**src/rtl/drom_readout_seq_pkg.sv**
```systemverilog
// Shared types and constants for the decode-ROM readout sequencer.
package drom_pkg;

  localparam int ADDR_W      = 5;
  localparam int DATA_W      = 16;
  localparam int CNT_W       = 4;
  localparam int IDLE_ADDR_C = 31;
  localparam int LAST_ADDR_C = 23;

  typedef enum logic [2:0] {
    IDLE,
    SETUP,
    CAPTURE,
    PUSH,
    NEXT
  } state_t;

  typedef enum logic {
    SWEEP,
    SINGLE
  } mode_t;

endpackage

```
**src/rtl/drom_readout_seq_if.sv**
```systemverilog
// Output word stream of the readout sequencer (valid/ready handshake).
// With RDO_PARITY_EN defined the stream also carries out_par.
interface drom_readout_seq_if;
  import drom_pkg::*;

  logic [DATA_W-1:0] out_data;
  logic [ADDR_W-1:0] out_addr;
  logic              out_valid;
  logic              out_ready;
`ifdef RDO_PARITY_EN
  logic              out_par;
`endif

  modport master (
    input  out_ready,
    output out_data, out_addr, out_valid
`ifdef RDO_PARITY_EN
    , out_par
`endif
  );

  modport slave (
    output out_ready,
    input  out_data, out_addr, out_valid
`ifdef RDO_PARITY_EN
    , out_par
`endif
  );

endinterface

```
**src/rtl/drom_settle_cnt.sv**
```systemverilog
// Loadable down-counter that times how long an address settles before capture.
module drom_settle_cnt
  import drom_pkg::*;
(
  input  logic             clk,
  input  logic             rst_n,
  input  logic             load,
  input  logic [CNT_W-1:0] load_val,
  input  logic             dec,
  output logic             zero
);

  logic [CNT_W-1:0] cnt;

  always_ff @(posedge clk or negedge rst_n) begin
    if (!rst_n) begin
      cnt <= '0;
    end else if (load) begin
      cnt <= load_val;
    end else if (dec && (cnt != '0)) begin
      cnt <= cnt - 1'b1;
    end
  end

  assign zero = (cnt == '0);

endmodule

```
**src/rtl/drom_readout_seq.sv**
```systemverilog
// Decode-ROM readout sequencer: sweeps or single-reads addresses and streams words out.
// Optional feature: define RDO_PARITY_EN to add out_par (even parity of {out_addr,out_data}).
module drom_readout_seq
  import drom_pkg::*;
#(
  parameter int SETTLE_CYCLES = 2,
  parameter int FIRST_ADDR    = 0,
  parameter int LAST_ADDR     = LAST_ADDR_C,
  parameter int IDLE_ADDR     = IDLE_ADDR_C
) (
  input  logic               clk,
  input  logic               rst_n,
  input  logic               start,
  input  logic               single_req,
  input  logic [ADDR_W-1:0]  single_addr,
  input  logic               abort,
  input  logic [DATA_W-1:0]  data_in,
  output logic [ADDR_W-1:0]  address,
  output logic               rd_strobe,
  output logic               busy,
  output logic               done,
  drom_readout_seq_if.master stream
);

  localparam logic [ADDR_W-1:0] FIRST_A     = ADDR_W'(FIRST_ADDR);
  localparam logic [ADDR_W-1:0] LAST_A      = ADDR_W'(LAST_ADDR);
  localparam logic [ADDR_W-1:0] IDLE_A      = ADDR_W'(IDLE_ADDR);
  localparam logic [CNT_W-1:0]  SETTLE_LOAD = CNT_W'(SETTLE_CYCLES - 1);

  state_t            state, state_nxt;
  mode_t             mode;
  logic [ADDR_W-1:0] cur_addr;
  logic [DATA_W-1:0] data_q;
  logic [ADDR_W-1:0] addr_q;
  logic              abort_pend;
  logic              cnt_load, cnt_dec, cnt_zero;
  logic              load_sweep, load_single, advance, set_pend;

  drom_settle_cnt u_settle (
    .clk      (clk),
    .rst_n    (rst_n),
    .load     (cnt_load),
    .load_val (SETTLE_LOAD),
    .dec      (cnt_dec),
    .zero     (cnt_zero)
  );

  always_ff @(posedge clk or negedge rst_n) begin
    if (!rst_n) state <= IDLE;
    else        state <= state_nxt;
  end

  always_comb begin
    state_nxt   = state;
    cnt_load    = 1'b0;
    cnt_dec     = 1'b0;
    rd_strobe   = 1'b0;
    done        = 1'b0;
    load_sweep  = 1'b0;
    load_single = 1'b0;
    advance     = 1'b0;
    set_pend    = 1'b0;
    case (state)
      IDLE: begin
        if (start) begin
          load_sweep = 1'b1;
          cnt_load   = 1'b1;
          state_nxt  = SETUP;
        end else if (single_req) begin
          load_single = 1'b1;
          cnt_load    = 1'b1;
          state_nxt   = SETUP;
        end
      end
      SETUP: begin
        if (abort) begin
          done      = 1'b1;
          state_nxt = IDLE;
        end else if (cnt_zero) begin
          state_nxt = CAPTURE;
        end else begin
          cnt_dec = 1'b1;
        end
      end
      CAPTURE: begin
        rd_strobe = 1'b1;
        set_pend  = abort;
        state_nxt = PUSH;
      end
      // An abort seen here or in CAPTURE is resolved in NEXT, after the word is taken.
      PUSH: begin
        set_pend = abort;
        if (stream.out_ready) state_nxt = NEXT;
      end
      NEXT: begin
        if (abort || abort_pend || (mode == SINGLE) || (cur_addr == LAST_A)) begin
          done      = 1'b1;
          state_nxt = IDLE;
        end else begin
          advance   = 1'b1;
          cnt_load  = 1'b1;
          state_nxt = SETUP;
        end
      end
      default: state_nxt = IDLE;
    endcase
  end

  always_ff @(posedge clk or negedge rst_n) begin
    if (!rst_n) begin
      cur_addr   <= IDLE_A;
      mode       <= SWEEP;
      data_q     <= '0;
      addr_q     <= '0;
      abort_pend <= 1'b0;
    end else begin
      if (load_sweep) begin
        cur_addr <= FIRST_A;
        mode     <= SWEEP;
      end else if (load_single) begin
        cur_addr <= single_addr;
        mode     <= SINGLE;
      end else if (advance) begin
        cur_addr <= cur_addr + 1'b1;
      end
      if (rd_strobe) begin
        data_q <= data_in;
        addr_q <= cur_addr;
      end
      if (state_nxt == IDLE) abort_pend <= 1'b0;
      else if (set_pend)     abort_pend <= 1'b1;
    end
  end

`ifdef RDO_PARITY_EN
  logic par_q;

  always_ff @(posedge clk or negedge rst_n) begin
    if (!rst_n)         par_q <= 1'b0;
    else if (rd_strobe) par_q <= ^{cur_addr, data_in};
  end

  assign stream.out_par = par_q;
`endif

  assign address          = (state == IDLE) ? IDLE_A : cur_addr;
  assign busy             = (state != IDLE);
  assign stream.out_valid = (state == PUSH);
  assign stream.out_data  = data_q;
  assign stream.out_addr  = addr_q;

endmodule

```
**src/flat_wrapper.sv**
```systemverilog
// flat-port wrapper written by rule: the top's interface ports become plain ports
module drom_readout_seq_flat import drom_pkg::*;
#(
  parameter int SETTLE_CYCLES = 2,
  parameter int FIRST_ADDR    = 0,
  parameter int LAST_ADDR     = LAST_ADDR_C,
  parameter int IDLE_ADDR     = IDLE_ADDR_C
)
  (clk, rst_n, start, single_req, single_addr, abort, data_in, address, rd_strobe, busy, done, stream_out_ready, stream_out_data, stream_out_addr, stream_out_valid);
  drom_readout_seq_if stream_i ();
  input  logic clk;
  input  logic rst_n;
  input  logic start;
  input  logic single_req;
  input  logic [ADDR_W-1:0] single_addr;
  input  logic abort;
  input  logic [DATA_W-1:0] data_in;
  output logic [ADDR_W-1:0] address;
  output logic rd_strobe;
  output logic busy;
  output logic done;
  input wire logic [$bits(stream_i.out_ready)-1:0] stream_out_ready;
  output wire logic [$bits(stream_i.out_data)-1:0] stream_out_data;
  output wire logic [$bits(stream_i.out_addr)-1:0] stream_out_addr;
  output wire logic [$bits(stream_i.out_valid)-1:0] stream_out_valid;
  assign stream_i.out_ready = stream_out_ready;
  assign stream_out_data = stream_i.out_data;
  assign stream_out_addr = stream_i.out_addr;
  assign stream_out_valid = stream_i.out_valid;
  drom_readout_seq #(.SETTLE_CYCLES(SETTLE_CYCLES), .FIRST_ADDR(FIRST_ADDR), .LAST_ADDR(LAST_ADDR), .IDLE_ADDR(IDLE_ADDR)) u_core (.clk(clk), .rst_n(rst_n), .start(start), .single_req(single_req), .single_addr(single_addr), .abort(abort), .data_in(data_in), .address(address), .rd_strobe(rd_strobe), .busy(busy), .done(done), .stream(stream_i));
endmodule
```
**config.mk**
```make
export PLATFORM = asap7
export DESIGN_NAME = drom_readout_seq_flat
export DESIGN_NICKNAME = d
export VERILOG_FILES = /design/src/rtl/drom_readout_seq_pkg.sv /design/src/rtl/drom_readout_seq_if.sv /design/src/rtl/drom_settle_cnt.sv /design/src/rtl/drom_readout_seq.sv /design/src/flat_wrapper.sv
export SDC_FILE = /design/constraint.sdc
export NUM_CORES = 1
export LEC_CHECK = 0
export ABC_CLOCK_PERIOD_IN_PS = 230
export BUFFER_PORTS_ARGS = -buffer_cell BUFx2_ASAP7_75t_R
export CORE_MARGIN = 3
export CORE_UTILIZATION = 48
export CORNER = BC
export DETAILED_ROUTE_END_ITERATION = 8
export PLACE_DENSITY = 0.79
export SYNTH_ARGS = -nofsm -noshare
export SYNTH_HDL_FRONTEND = slang
export SYNTH_HIERARCHICAL = 1
export SYNTH_MINIMUM_KEEP_SIZE = 0
export SYNTH_SLANG_ARGS = --single-unit
```
**constraint.sdc**
```tcl
# times in ps, capacitances in fF
create_clock -name clk -period 230 [get_ports clk]
set_clock_uncertainty 5 [all_clocks]
set_input_delay 46 -clock clk [delete_from_list [all_inputs] [get_ports clk]]
set_output_delay 46 -clock clk [all_outputs]
set_load 1 [all_outputs]
```
; Word level (Yosys, flattened, before mapping)
; Cells that the tools add are included.
[classes]
n_addsub = 2
multipliers = 0
div_mod_pow = 0
n_lt_le_gt_ge = 0
eq_ne = 5
shift = 0
n_mux = 34
n_bitwise = 0
n_reduce_logical = 14
[op_table]
columns = operator, n
row1 = $mux 1, 20
row2 = $mux 5, 4
row3 = $mux 3, 5
row4 = $pmux 3 s5, 1
row5 = $mux 4, 2
row6 = $eq 3x2->1 const B, 2
row7 = $logic_not 3->1, 2
row8 = $reduce_bool 2->1, 3
row9 = $reduce_bool 3->1, 2
row10 = $add 5x1->5 const B, 1
row11 = $eq 5x5->1 const B, 1
row12 = $logic_not 4->1, 1
row13 = $pmux 1 s2, 2
row14 = $reduce_bool 4->1, 1
row15 = $sub 4x1->4 const B, 1
row16 = $eq 3x1->1 const B, 1
row17 = $eq 3x3->1 const B, 1
row18 = $logic_or 1x1->1, 3
row19 = $reduce_or 2->1, 1
row20 = $logic_and 1x1->1, 1
[word_totals]
register_bits = 35
latchBits = 0
ram_bits = 0
mem_bits_ro = 0
in_bits = 27
output_inout_bits = 30
elab_cells = 62
mem_count = 0

; Depth between registers and ports, before layout
; Gate-level depths: netlist of the first run.
[depth]
depth_word = 8
depth_mapped = 9

; Hierarchy
; Netlist of the first run, hierarchy kept.
[by_module_without_submodules]
columns = module, n_inst, cells_per_inst, area_each_um2, seq_area_each_um2
row1 = drom_readout_seq, 1, 173, 23.226, 11.751
row2 = drom_settle_cnt, 1, 26, 3.747, 1.516

; Least setup slack after synthesis of the first run
; No wires, ideal clock.
[synth_path]
path_kind = flip-flop to flip-flop
start = register u_core.cur_addr[1]
end = register u_core.u_settle.cnt[0]
setup_ps = 14.8
arrival_time_ps = 216.4
t_required_ps = 210.2
path_slack_ps = -6.2
path_stages_with_launch = 9
synth_period_minus_slack_ps = 236.2
path_cell_list = DFFASRHQNx1 -> OR3x2 -> OR3x1 -> AOI21x1 -> INVx4 -> BUFx2 -> INVx1 -> AND3x1 -> AO222x2
[synth_between]
elab_chain_cells = 5
[synth_rtl]
columns = item, line
row1 = start: declaration, drom_readout_seq.sv:32  ; logic [ADDR_W-1:0] cur_addr;
row2 = start signal: assignment, drom_readout_seq.sv:121  ; cur_addr <= single_addr;
row3 = start signal: assignment, drom_readout_seq.sv:124  ; cur_addr <= cur_addr + 1'b1;
row4 = $eq 5x5->1 *, drom_readout_seq.sv:96  ; if (abort || abort_pend || (mode == SINGLE) || (cur_addr == LAST_A)) begin
row5 = $logic_or 1x1->1 *, drom_readout_seq.sv:96
row6 = $mux 1 *, drom_readout_seq.sv:96
row7 = $pmux 1 s2 *, drom_readout_seq.sv:63  ; case (state)
row8 = net u_core.cnt_load, drom_readout_seq.sv:36  ; logic cnt_load, cnt_dec, cnt_zero;
row9 = $mux 4 or $reduce_bool 2->1 (tied branches), n/a
row10 = end signal: assignment, drom_settle_cnt.sv:19  ; cnt <= load_val;
row11 = end signal: assignment, drom_settle_cnt.sv:21  ; cnt <= cnt - 1'b1;
row12 = end: declaration, drom_settle_cnt.sv:13  ; logic [CNT_W-1:0] cnt;
; The timed path passes the listed nets; every way through them passes the cells marked *.
; A chain may end at the register's enable or synchronous reset.

; Worst setup path in the final report of the first run
[layout_path]
start = register u_core.cur_addr[0]
end = output port done
[layout_between]
elab_chain_cells = 4
[layout_rtl]
columns = item, line
row1 = $eq 5x5->1, drom_readout_seq.sv:96
row2 = $logic_or 1x1->1, drom_readout_seq.sv:96
row3 = $mux 1, drom_readout_seq.sv:96
row4 = $pmux 1 s2, drom_readout_seq.sv:63
row5 = end: declaration, flat_wrapper.sv:21  ; output logic done;
; No other way between the ends.

==> flow_summary.yaml, run 1 <==
status:
  status: "finished clean"
logic_synthesis:
  synthXorXnorAreaFrac_pct: 0
  synth-simple-area-share_pct: 21.3
  synth_compound_area_share_pct: 20.1
  syn_avg_cell_area_um2: 0.136
  synth-seq-cells: 35
  synthCells: 199
  async_reset_ff_share_pct: 100
  synth_comb_area_leader: "simple AND/OR/NAND/NOR gates"
  synthAdderAreaFrac_pct: 0
  synth_flop_cell: "DFFASRHQNx1"
  yosysUniqueCellTypes: 30
  seq_area_frac_synth_pct: 49.2
  syn_area_um2: 27.0
  synth_warnings: 34
sta:
  hold_viol: 0
  rsz0062_at_grt: "yes"
  setup_viol: 0
  clock.fmax_mhz: 4360
  slew_violations: 0
  slew_headroom_pct: 62.1
  tightest_slew_ps: 121
  hold_ws_ps: 11.9
  period_share_pct: 99.8
  min_period_ps: 229
drt:
  drt-wirelength-per-cell_um: 1.78
  via_per_inst: 5.80
  drc: 0
  routed_wl_um: 635
  drtIter0Drc: 68
  dr.pass1.iters: 2
  drtAntennaViolNets: 0
  vias: 2069
finish:
  final_area_um2: 35.7
  syn_to_final_growth_pct: 32.3
  final_nets: 332
  diodes: 0
  post-route-util_pct: 68.2
  drive_gt1_share_pct: 42.0
  regArea_um2: 13.3
  fillers: 294
  multi_input_area_um2: 11.2
critical_path:
  critical_path.startpoint_type: "register"
  worstSetupStartpoint: "u_core/cur_addr[0]"
  r2r_setup_slack_ps: 13
  critical_path_class: "register to output port"
  worstPathMaxFanout: 2
  setup.worst_path.end_class: "output port"
  r2r_cells: 8
  arrival_ps: 178
  r2r-start: "u_core/cur_addr[0]"
  crit_end: "done"
  cp.required_ps: 179
  r2r_end: "u_core/u_settle/cnt[0]"
grt:
  grt_pass1_vias: 1853
  grt_max_degree: 36
  grt_pass1_wl_um: 994
  grt-ovfl-total: 0
  grtUsageTotal_pct: 4.28
floorplan:
  start_util_pct: 51.6
  rows: 26
  dieArea_um2: 182
  core_area_um2: 52.3
  die_y_um: 13.5
  ios: 57
  die_w_um: 13.5
power:
  power.density_nw_per_um2: 34900
  ir_worst_vdd_uv: 6340
  p_leak_nw: 17.9
flow_run:
  max_cap_violations: 0
clock_network:
  clkSinkCount: 35
  cts-root-buf: "BUFx2"
  cts_made_buffers: 5
  clk_latency_ps: 37
  clk_pin_slew_worst_paths_ps: 23
  cts_tree: "built"
  htree_num_levels: 2
  hold_buffers: 0
  clock_path_buffers: 2
worst_hold_path:
  hp-start: "stream_out_ready"
  min_path_type: "input pin to register"
place:
  placed_cell_area_um2: 34.5
  dp_hpwl_um: 512
  place.gp.congestion: 0.520
  portBuffers: 56
==> metrics by stage <==
| stage | power (mW) | cells | worst slack (ps) | TNS, ps |
|---|---|---|---|---|
| after floorplan | 0.891 | 235 | 0.925 | 0 |
| after global placement | 1.09 | 345 | 21.6 | 0 |
| after detailed placement | 1.09 | 345 | 17.7 | 0 |
| after CTS | 1.25 | 354 | -2.45 | -2.45 |
| after global routing | 1.30 | 357 | -5.22 | -5.27 |
| final | 1.25 | 357 | 0.507 | 0 |
==> worst min path at each step <==
| stage | to | slack, ps | cells past startpoint |
|---|---|---|---|
| after floorplan | u_core/cur_addr[0] | 15 | 0 |
| after global placement | u_core/stream.out_data[5] | 43 | 2 |
| after detailed placement | u_core/stream.out_data[5] | 43 | 2 |
| after CTS | u_core/state[2] | 11 | 2 |
| after global routing | u_core/state[2] | 9 | 2 |
| final | u_core/state[2] | 12 | 2 |
==> metal layers <==
layer | GRT usage [%] | wire [µm] | vias to the layer above | part of all wire (%)
M5 | 1.51 | 35 | 0 | 5.5
M6 | 0 | 0 | 0 | 0
M3 | 7.54 | 274 | 157 | 43
M2 | 9.19 | 228 | 1065 | 36
M4 | 2.86 | 98 | 34 | 15
M1 | - | - | 813 | -
M7 | 0 | 0 | - | 0
==> worst max-delay path, cell delays in order (launching register included) <==
cell	delay, ps
DFFASRHQNx1	47
OR3x2	28
OR3x1	24
AOI211x1	12
OA21x2	17
BUFx3	12
==> power breakdown <==
part / total [mW] / leakage, nW / switching [mW] / internal, mW
registers: 0.418 / 3.93 / 0.0598 / 0.359
clock network: 0.152 / 0.598 / 0.0741 / 0.0781
logic: 0.676 / 13.4 / 0.315 / 0.361
==> registers in the layout (all words and copies together) (netlist names) <==
| name | flops |
|---|---|
| u_core/stream.out_data | 16 |
| u_core/cur_addr | 5 |
| u_core/stream.out_addr | 5 |
| u_core/u_settle/cnt | 4 |
| u_core/state | 3 |
| u_core/abort_pend | 1 |
| u_core/mode | 1 |
==> cells in the mapped netlist, types with 4 or more instances <==
master	number	area (µm²)
NOR2x1	4	0.350
BUFx2	5	0.365
DFFASRHQNx1	35	13.3
AO32x1	7	0.816
INVx1	40	1.75
NAND2x1	9	0.787
OR2x2	8	0.700
OA21x2	10	1.02
AND3x1	8	0.700
AND2x2	21	1.84
AO21x1	23	2.01
==> cell type report <==
type                       instances  area share [%]
inverter                          43            5.51
clock buffer                       7            2.17
multi-input combinational        112            31.3
sequential                        35            37.2
timing repair buffer              69            14.8
tap                               52            4.25
tie                               39            4.78
==> what timing repair did <==
| item | in CTS | in global routing |
|---|---|---|
| endpoints found under the hold margin | 0 | 0 |
| setup endpoints to repair | 2 | 2 |
| setup buffers | 2 | 3 |
| resized for setup | 2 | 0 |
| pin swaps | 5 | 1 |
==> cell families after synthesis <==
family / Yosys count
flip-flops: 35
buffers and inverters: 49
AND/OR/NAND/NOR: 62
AO/OA/AOI/OAI: 50
other: 3
==> layout by cell type (no fill, tap or decap) <==
cell type,count
OAI21x1,1
BUFx12,1
AO222x2,1
OA21x2,10
TIEHIx1,36
AND3x1,8
INVx2,1
AND4x1,2
NAND2x1,9
OA31x2,2
INVx3,1
AO32x1,7
AO21x1,23
DFFASRHQNx1,35
TIELOx1,3
AND2x2,21
AND3x4,1
INVx4,1
BUFx8,1
OR2x2,8
BUFx3,13
OR3x4,1
AND4x2,2
OR2x4,1
AOI211x1,2
AO22x2,1
INVx1,40
OR3x2,1
NOR2x1,4
OR3x1,3
BUFx6f,1
AOI21x1,3
AND5x1,1
BUFx2,60
Power figures use the tool's default switching activity.
==> run 2, diff against run 1 <==
Settings changed: PLACE_DENSITY 0.79 to 0.77.
==> run 2 against run 1 <==
Effect of this change: sequential cell count did not move; first-iteration DRC count fell by 7.4%; global-route usage fell by 0.052 points; core utilization rose by 0.17 points; power fell by 0.51%; count of clock-buffer cells in the layout did not move; cell area rose by 0.25%.
==> flow_summary.yaml, run 2 (synthesis gave the netlist of run 1 again) <==
status:
  status: "finished clean"
critical_path:
  crit_family: "simple AND/OR/NAND/NOR gates"
  critical_path_class: "register to output port"
  critical_path.startpoint_type: "register"
  cpPeakStageDelay_ps: 46
  worstPathMaxFanout: 2
  arrival_ps: 176
  crit_cells: 5
  r2r_cells: 8
  setup.worst_path.end_class: "output port"
  path_cells: "OR3x2 -> OR3x1 -> AOI211x1 -> OA21x2 -> BUFx3"
  critPathBufInv: 1
  cp_slowest_cell: "DFFASRHQNx1"
  cp.required_ps: 179
power:
  ir_worst_vdd_uv: 6580
  power.density_nw_per_um2: 34700
  p_leak_nw: 18.2
sta:
  tightest_slew_ps: 121
  final.setup.tns_ps: 0
  setup_viol: 0
  clock.fmax_mhz: 4400
  worst_slack_ps: 2.62
  slew_headroom_pct: 62.0
  min_period_ps: 227
  hold_viol: 0
  slew_violations: 0
  period_share_pct: 98.9
  rsz0062_at_grt: "yes"
clock_network:
  cts_made_buffers: 5
  htree_num_levels: 2
  clkSinkCount: 35
  hold_buffers: 0
  cts-root-buf: "BUFx2"
  clk_latency_ps: 37
  clock_path_buffers: 2
  cts_tree: "built"
  clk_pin_slew_worst_paths_ps: 23
drt:
  drtAntennaViolNets: 0
  drt-wirelength-per-cell_um: 1.78
  routed_wl_um: 639
  vias: 2060
  drtIter0Drc: 63
  via_per_inst: 5.75
  dr.pass1.iters: 4
  drc: 0
floorplan:
  ios: 57
  dieArea_um2: 182
  start_util_pct: 51.6
  rows: 26
  die_y_um: 13.5
  core_area_um2: 52.3
  die_w_um: 13.5
finish:
  drive_gt1_share_pct: 42.2
  syn_to_final_growth_pct: 32.6
  diodes: 0
  layout_commonest_cell: "BUFx2"
  most-common-layout-cells: "BUFx2 (60), INVx1 (40), TIEHIx1 (36), DFFASRHQNx1 (35), AO21x1 (23)"
  largest_reg_flops: 16
  final_nets: 333
  post-route-util_pct: 68.4
  instances_no_fill: 358
worst_hold_path:
  min_path_type: "input pin to register"
  whs_path_depth: 2
place:
  place.gp.congestion: 0.503
  dp_hpwl_um: 503
  place_inst: 345
  portBuffers: 56
  post-place-ws_ps: 15.0
grt:
  grt_pass1_wl_um: 976
  grt_max_degree: 36
  grt_pass1_vias: 1839
  grt-ovfl-total: 0
  grtUsageTotal_pct: 4.23
flow_run:
  max_cap_violations: 0
[run 2: changes by cell type in the layout (fill, tap and decap cells not counted), sizes merged]
cell / before / now
BUF: 76 / 77
[run 2: path summary, 6_finish.rpt]
| path | start | endpoint | slack, ps |
|---|---|---|---|
| worst max-delay path | u_core/cur_addr[2] | done | 3 |
| worst min-delay path | stream_out_ready | u_core/state[2] | 13 |
| worst max register to register | u_core/cur_addr[2] | u_core/u_settle/cnt[1] | 6 |
| worst min register to register | u_core/stream.out_data[5] | u_core/stream.out_data[5] | 43 |
| max in group asynchronous | rst_n | u_core/cur_addr[3] | 147 |
| min in group asynchronous | rst_n | u_core/stream.out_data[2] | 21 |
[run 2: cell type report]
class                   instances  area (µm²)
fillers                       286        16.5
flip-flops and latches         35        13.3
multi-input cells             112        11.2
repair buffers                 70        5.38
inverters                      43        1.97
tie cells                      39        1.71
well taps                      52        1.52
clock buffers                   7       0.773
[run 2: report_power, final]
part	internal [mW]	switching [mW]
clock network	0.0781	0.0738
logic	0.357	0.319
registers	0.358	0.0546
[run 2: metrics by stage]
step	hold WS, ps	instance area (µm²)	total power [mW]
after floorplan	15.2	28.6	0.891
after global placement	42.5	34.5	1.08
after detailed placement	42.5	34.5	1.09
after CTS	10.5	35.7	1.25
after global routing	9.37	35.8	1.29
final	12.6	35.8	1.24
[run 2: routing by layer]
layer	wire length, µm	vias to the layer above	GRT usage (%)
M2	245	1090	8.96
M7	0	-	0
M6	0	0	0
M1	-	815	-
M4	96	26	3.34
M5	29	0	1.46
M3	268	129	7.18
[run 2: worst reg2reg max path, stage delays in order (launching register included)]
cell	delay, ps
DFFASRHQNx1	46
OR3x2	28
OR3x1	23
BUFx3	15
AOI21x1	21
INVx4	20
INVx1	16
OR2x2	17
OA31x2	20
[run 2: what timing repair did]
item	4_1_cts	5_1_grt
pin swaps	3	1
endpoints found under the setup margin	2	3
resized for setup	1	1
setup buffers	5	1
cloned	0	0
==> run 3, diff against run 2 <==
Settings changed: PLACE_DENSITY 0.77 to 0.75.
==> run 3 against run 2 <==
Effect of this change: global-route usage rose by 0.10 points; register-to-register slack improved by 9 ps; sequential share of layout area did not move; combinational power rose by 1%; critical path depth did not move; maximum frequency fell by 0.77%; largest cell class unchanged; largest power group unchanged.
==> flow_summary.yaml, run 3 (synthesis gave the netlist of run 1 again) <==
status:
  status: "finished clean"
finish:
  largest_reg_flops: 16
  regArea_um2: 13.3
  layout_commonest_cell: "BUFx2"
  post-route-util_pct: 68.4
  most-common-layout-cells: "BUFx2 (60), INVx1 (40), TIEHIx1 (36), DFFASRHQNx1 (35), AO21x1 (23)"
  drive_gt1_share_pct: 42.3
  diodes: 0
  fillers: 289
  instances_no_fill: 359
  syn_to_final_growth_pct: 32.6
  multi_input_area_um2: 11.2
  final_nets: 333
grt:
  grtUsageTotal_pct: 4.33
  grt_pass1_vias: 1927
  grt_pass1_wl_um: 1000
  grt-ovfl-total: 0
  grt_max_degree: 36
drt:
  drt-wirelength-per-cell_um: 1.81
  m3WireLength_um: 285
  drtIter0Drc: 66
  drc: 0
  m2_length_um: 235
  dr.pass1.iters: 3
  dr_wl_m4_um: 101
  routed_wl_um: 650
  via_per_inst: 5.71
  top_layer: "M5"
  vias: 2050
  drtAntennaViolNets: 0
floorplan:
  dieArea_um2: 182
  rows: 26
  die_y_um: 13.5
  die_w_um: 13.5
  start_util_pct: 51.6
  ios: 57
  core_area_um2: 52.3
power:
  ir_worst_vdd_uv: 6700
  power.density_nw_per_um2: 34900
  p_leak_nw: 18.1
clock_network:
  cts-root-buf: "BUFx2"
  htree_num_levels: 2
  clk_latency_ps: 38
  clock_path_buffers: 2
  clk_pin_slew_worst_paths_ps: 27
  cts_tree: "built"
  clkSinkCount: 35
  hold_buffers: 0
  cts_made_buffers: 5
critical_path:
  r2r_setup_slack_ps: 14
  setup.worst_path.end_class: "output port"
  critical_path.startpoint_type: "register"
  critical_path_class: "register to output port"
  cp.required_ps: 179
  arrival_ps: 178
  worstPathMaxFanout: 2
sta:
  period_share_pct: 99.6
  worst_slack_ps: 0.850
  tightest_slew_ps: 121
  slew_violations: 0
  slew_headroom_pct: 62.2
  final.setup.tns_ps: 0
  hold_viol: 0
  rsz0062_at_grt: "yes"
  hold_ws_ps: 10.3
  clock.fmax_mhz: 4360
  min_period_ps: 229
  setup_viol: 0
place:
  post-place-ws_ps: 17.4
  portBuffers: 56
  dp_hpwl_um: 523
  place.gp.congestion: 0.519
  place_inst: 346
flow_run:
  max_cap_violations: 0
worst_hold_path:
  min_path_type: "input pin to register"
-- run 3: path summary, 6_finish.rpt --
path | start | to | cells past startpoint
max in group asynchronous | rst_n | u_core/cur_addr[4] | 1
worst max register to register | u_core/state[0] | u_core/u_settle/cnt[1] | 8
worst min-delay path | stream_out_ready | u_core/state[2] | 2
worst max-delay path | u_core/cur_addr[0] | done | 5
worst min register to register | u_core/stream.out_data[14] | u_core/stream.out_data[14] | 2
min in group asynchronous | rst_n | u_core/stream.out_data[3] | 1
-- run 3: routing by layer --
layer	vias to the layer above	GRT usage, %
M1	816	-
M2	1070	9.01
M3	132	7.97
M4	32	3.02
M5	0	1.26
M6	0	0
M7	-	0
-- run 3: timing repair --
action,CTS,global route
setup endpoints to repair,2,2
gates resized for setup,1,1
endpoints found under the hold margin,0,0
setup buffers,4,1
pin swaps,3,2
-- run 3: cell type report --
class,instances,area share (%)
Inverter,43,5.50
Clock inverter,2,0.489
Tap cell,52,4.24
Clock buffer,6,1.67
Multi-Input combinational cell,112,31.2
Tie cell,39,4.77
Timing Repair Buffer,70,15.0
Sequential cell,35,37.1
-- run 3: stage by stage --
stage          instance area [µm²]  total power, mW
6_report                      35.8             1.25
5_1_grt                       35.8             1.30
4_1_cts                       35.7             1.26
3_5_place_dp                  34.5             1.10
3_3_place_gp                  34.5             1.09
2_1_floorplan                 28.6            0.891
-- run 3: power by group --
part	leakage, nW	total [mW]	internal (mW)	switching (mW)
clock	0.576	0.150	0.0650	0.0850
combinational	13.6	0.685	0.363	0.322
sequential	3.93	0.414	0.358	0.0556
total	18.1	1.25	0.786	0.463
-- run 3: critical path, stage by stage (launching register included) --
cell         delay, ps
DFFASRHQNx1         47
OR3x2               28
OR3x1               24
AOI211x1            12
OA21x2              17
BUFx3               12
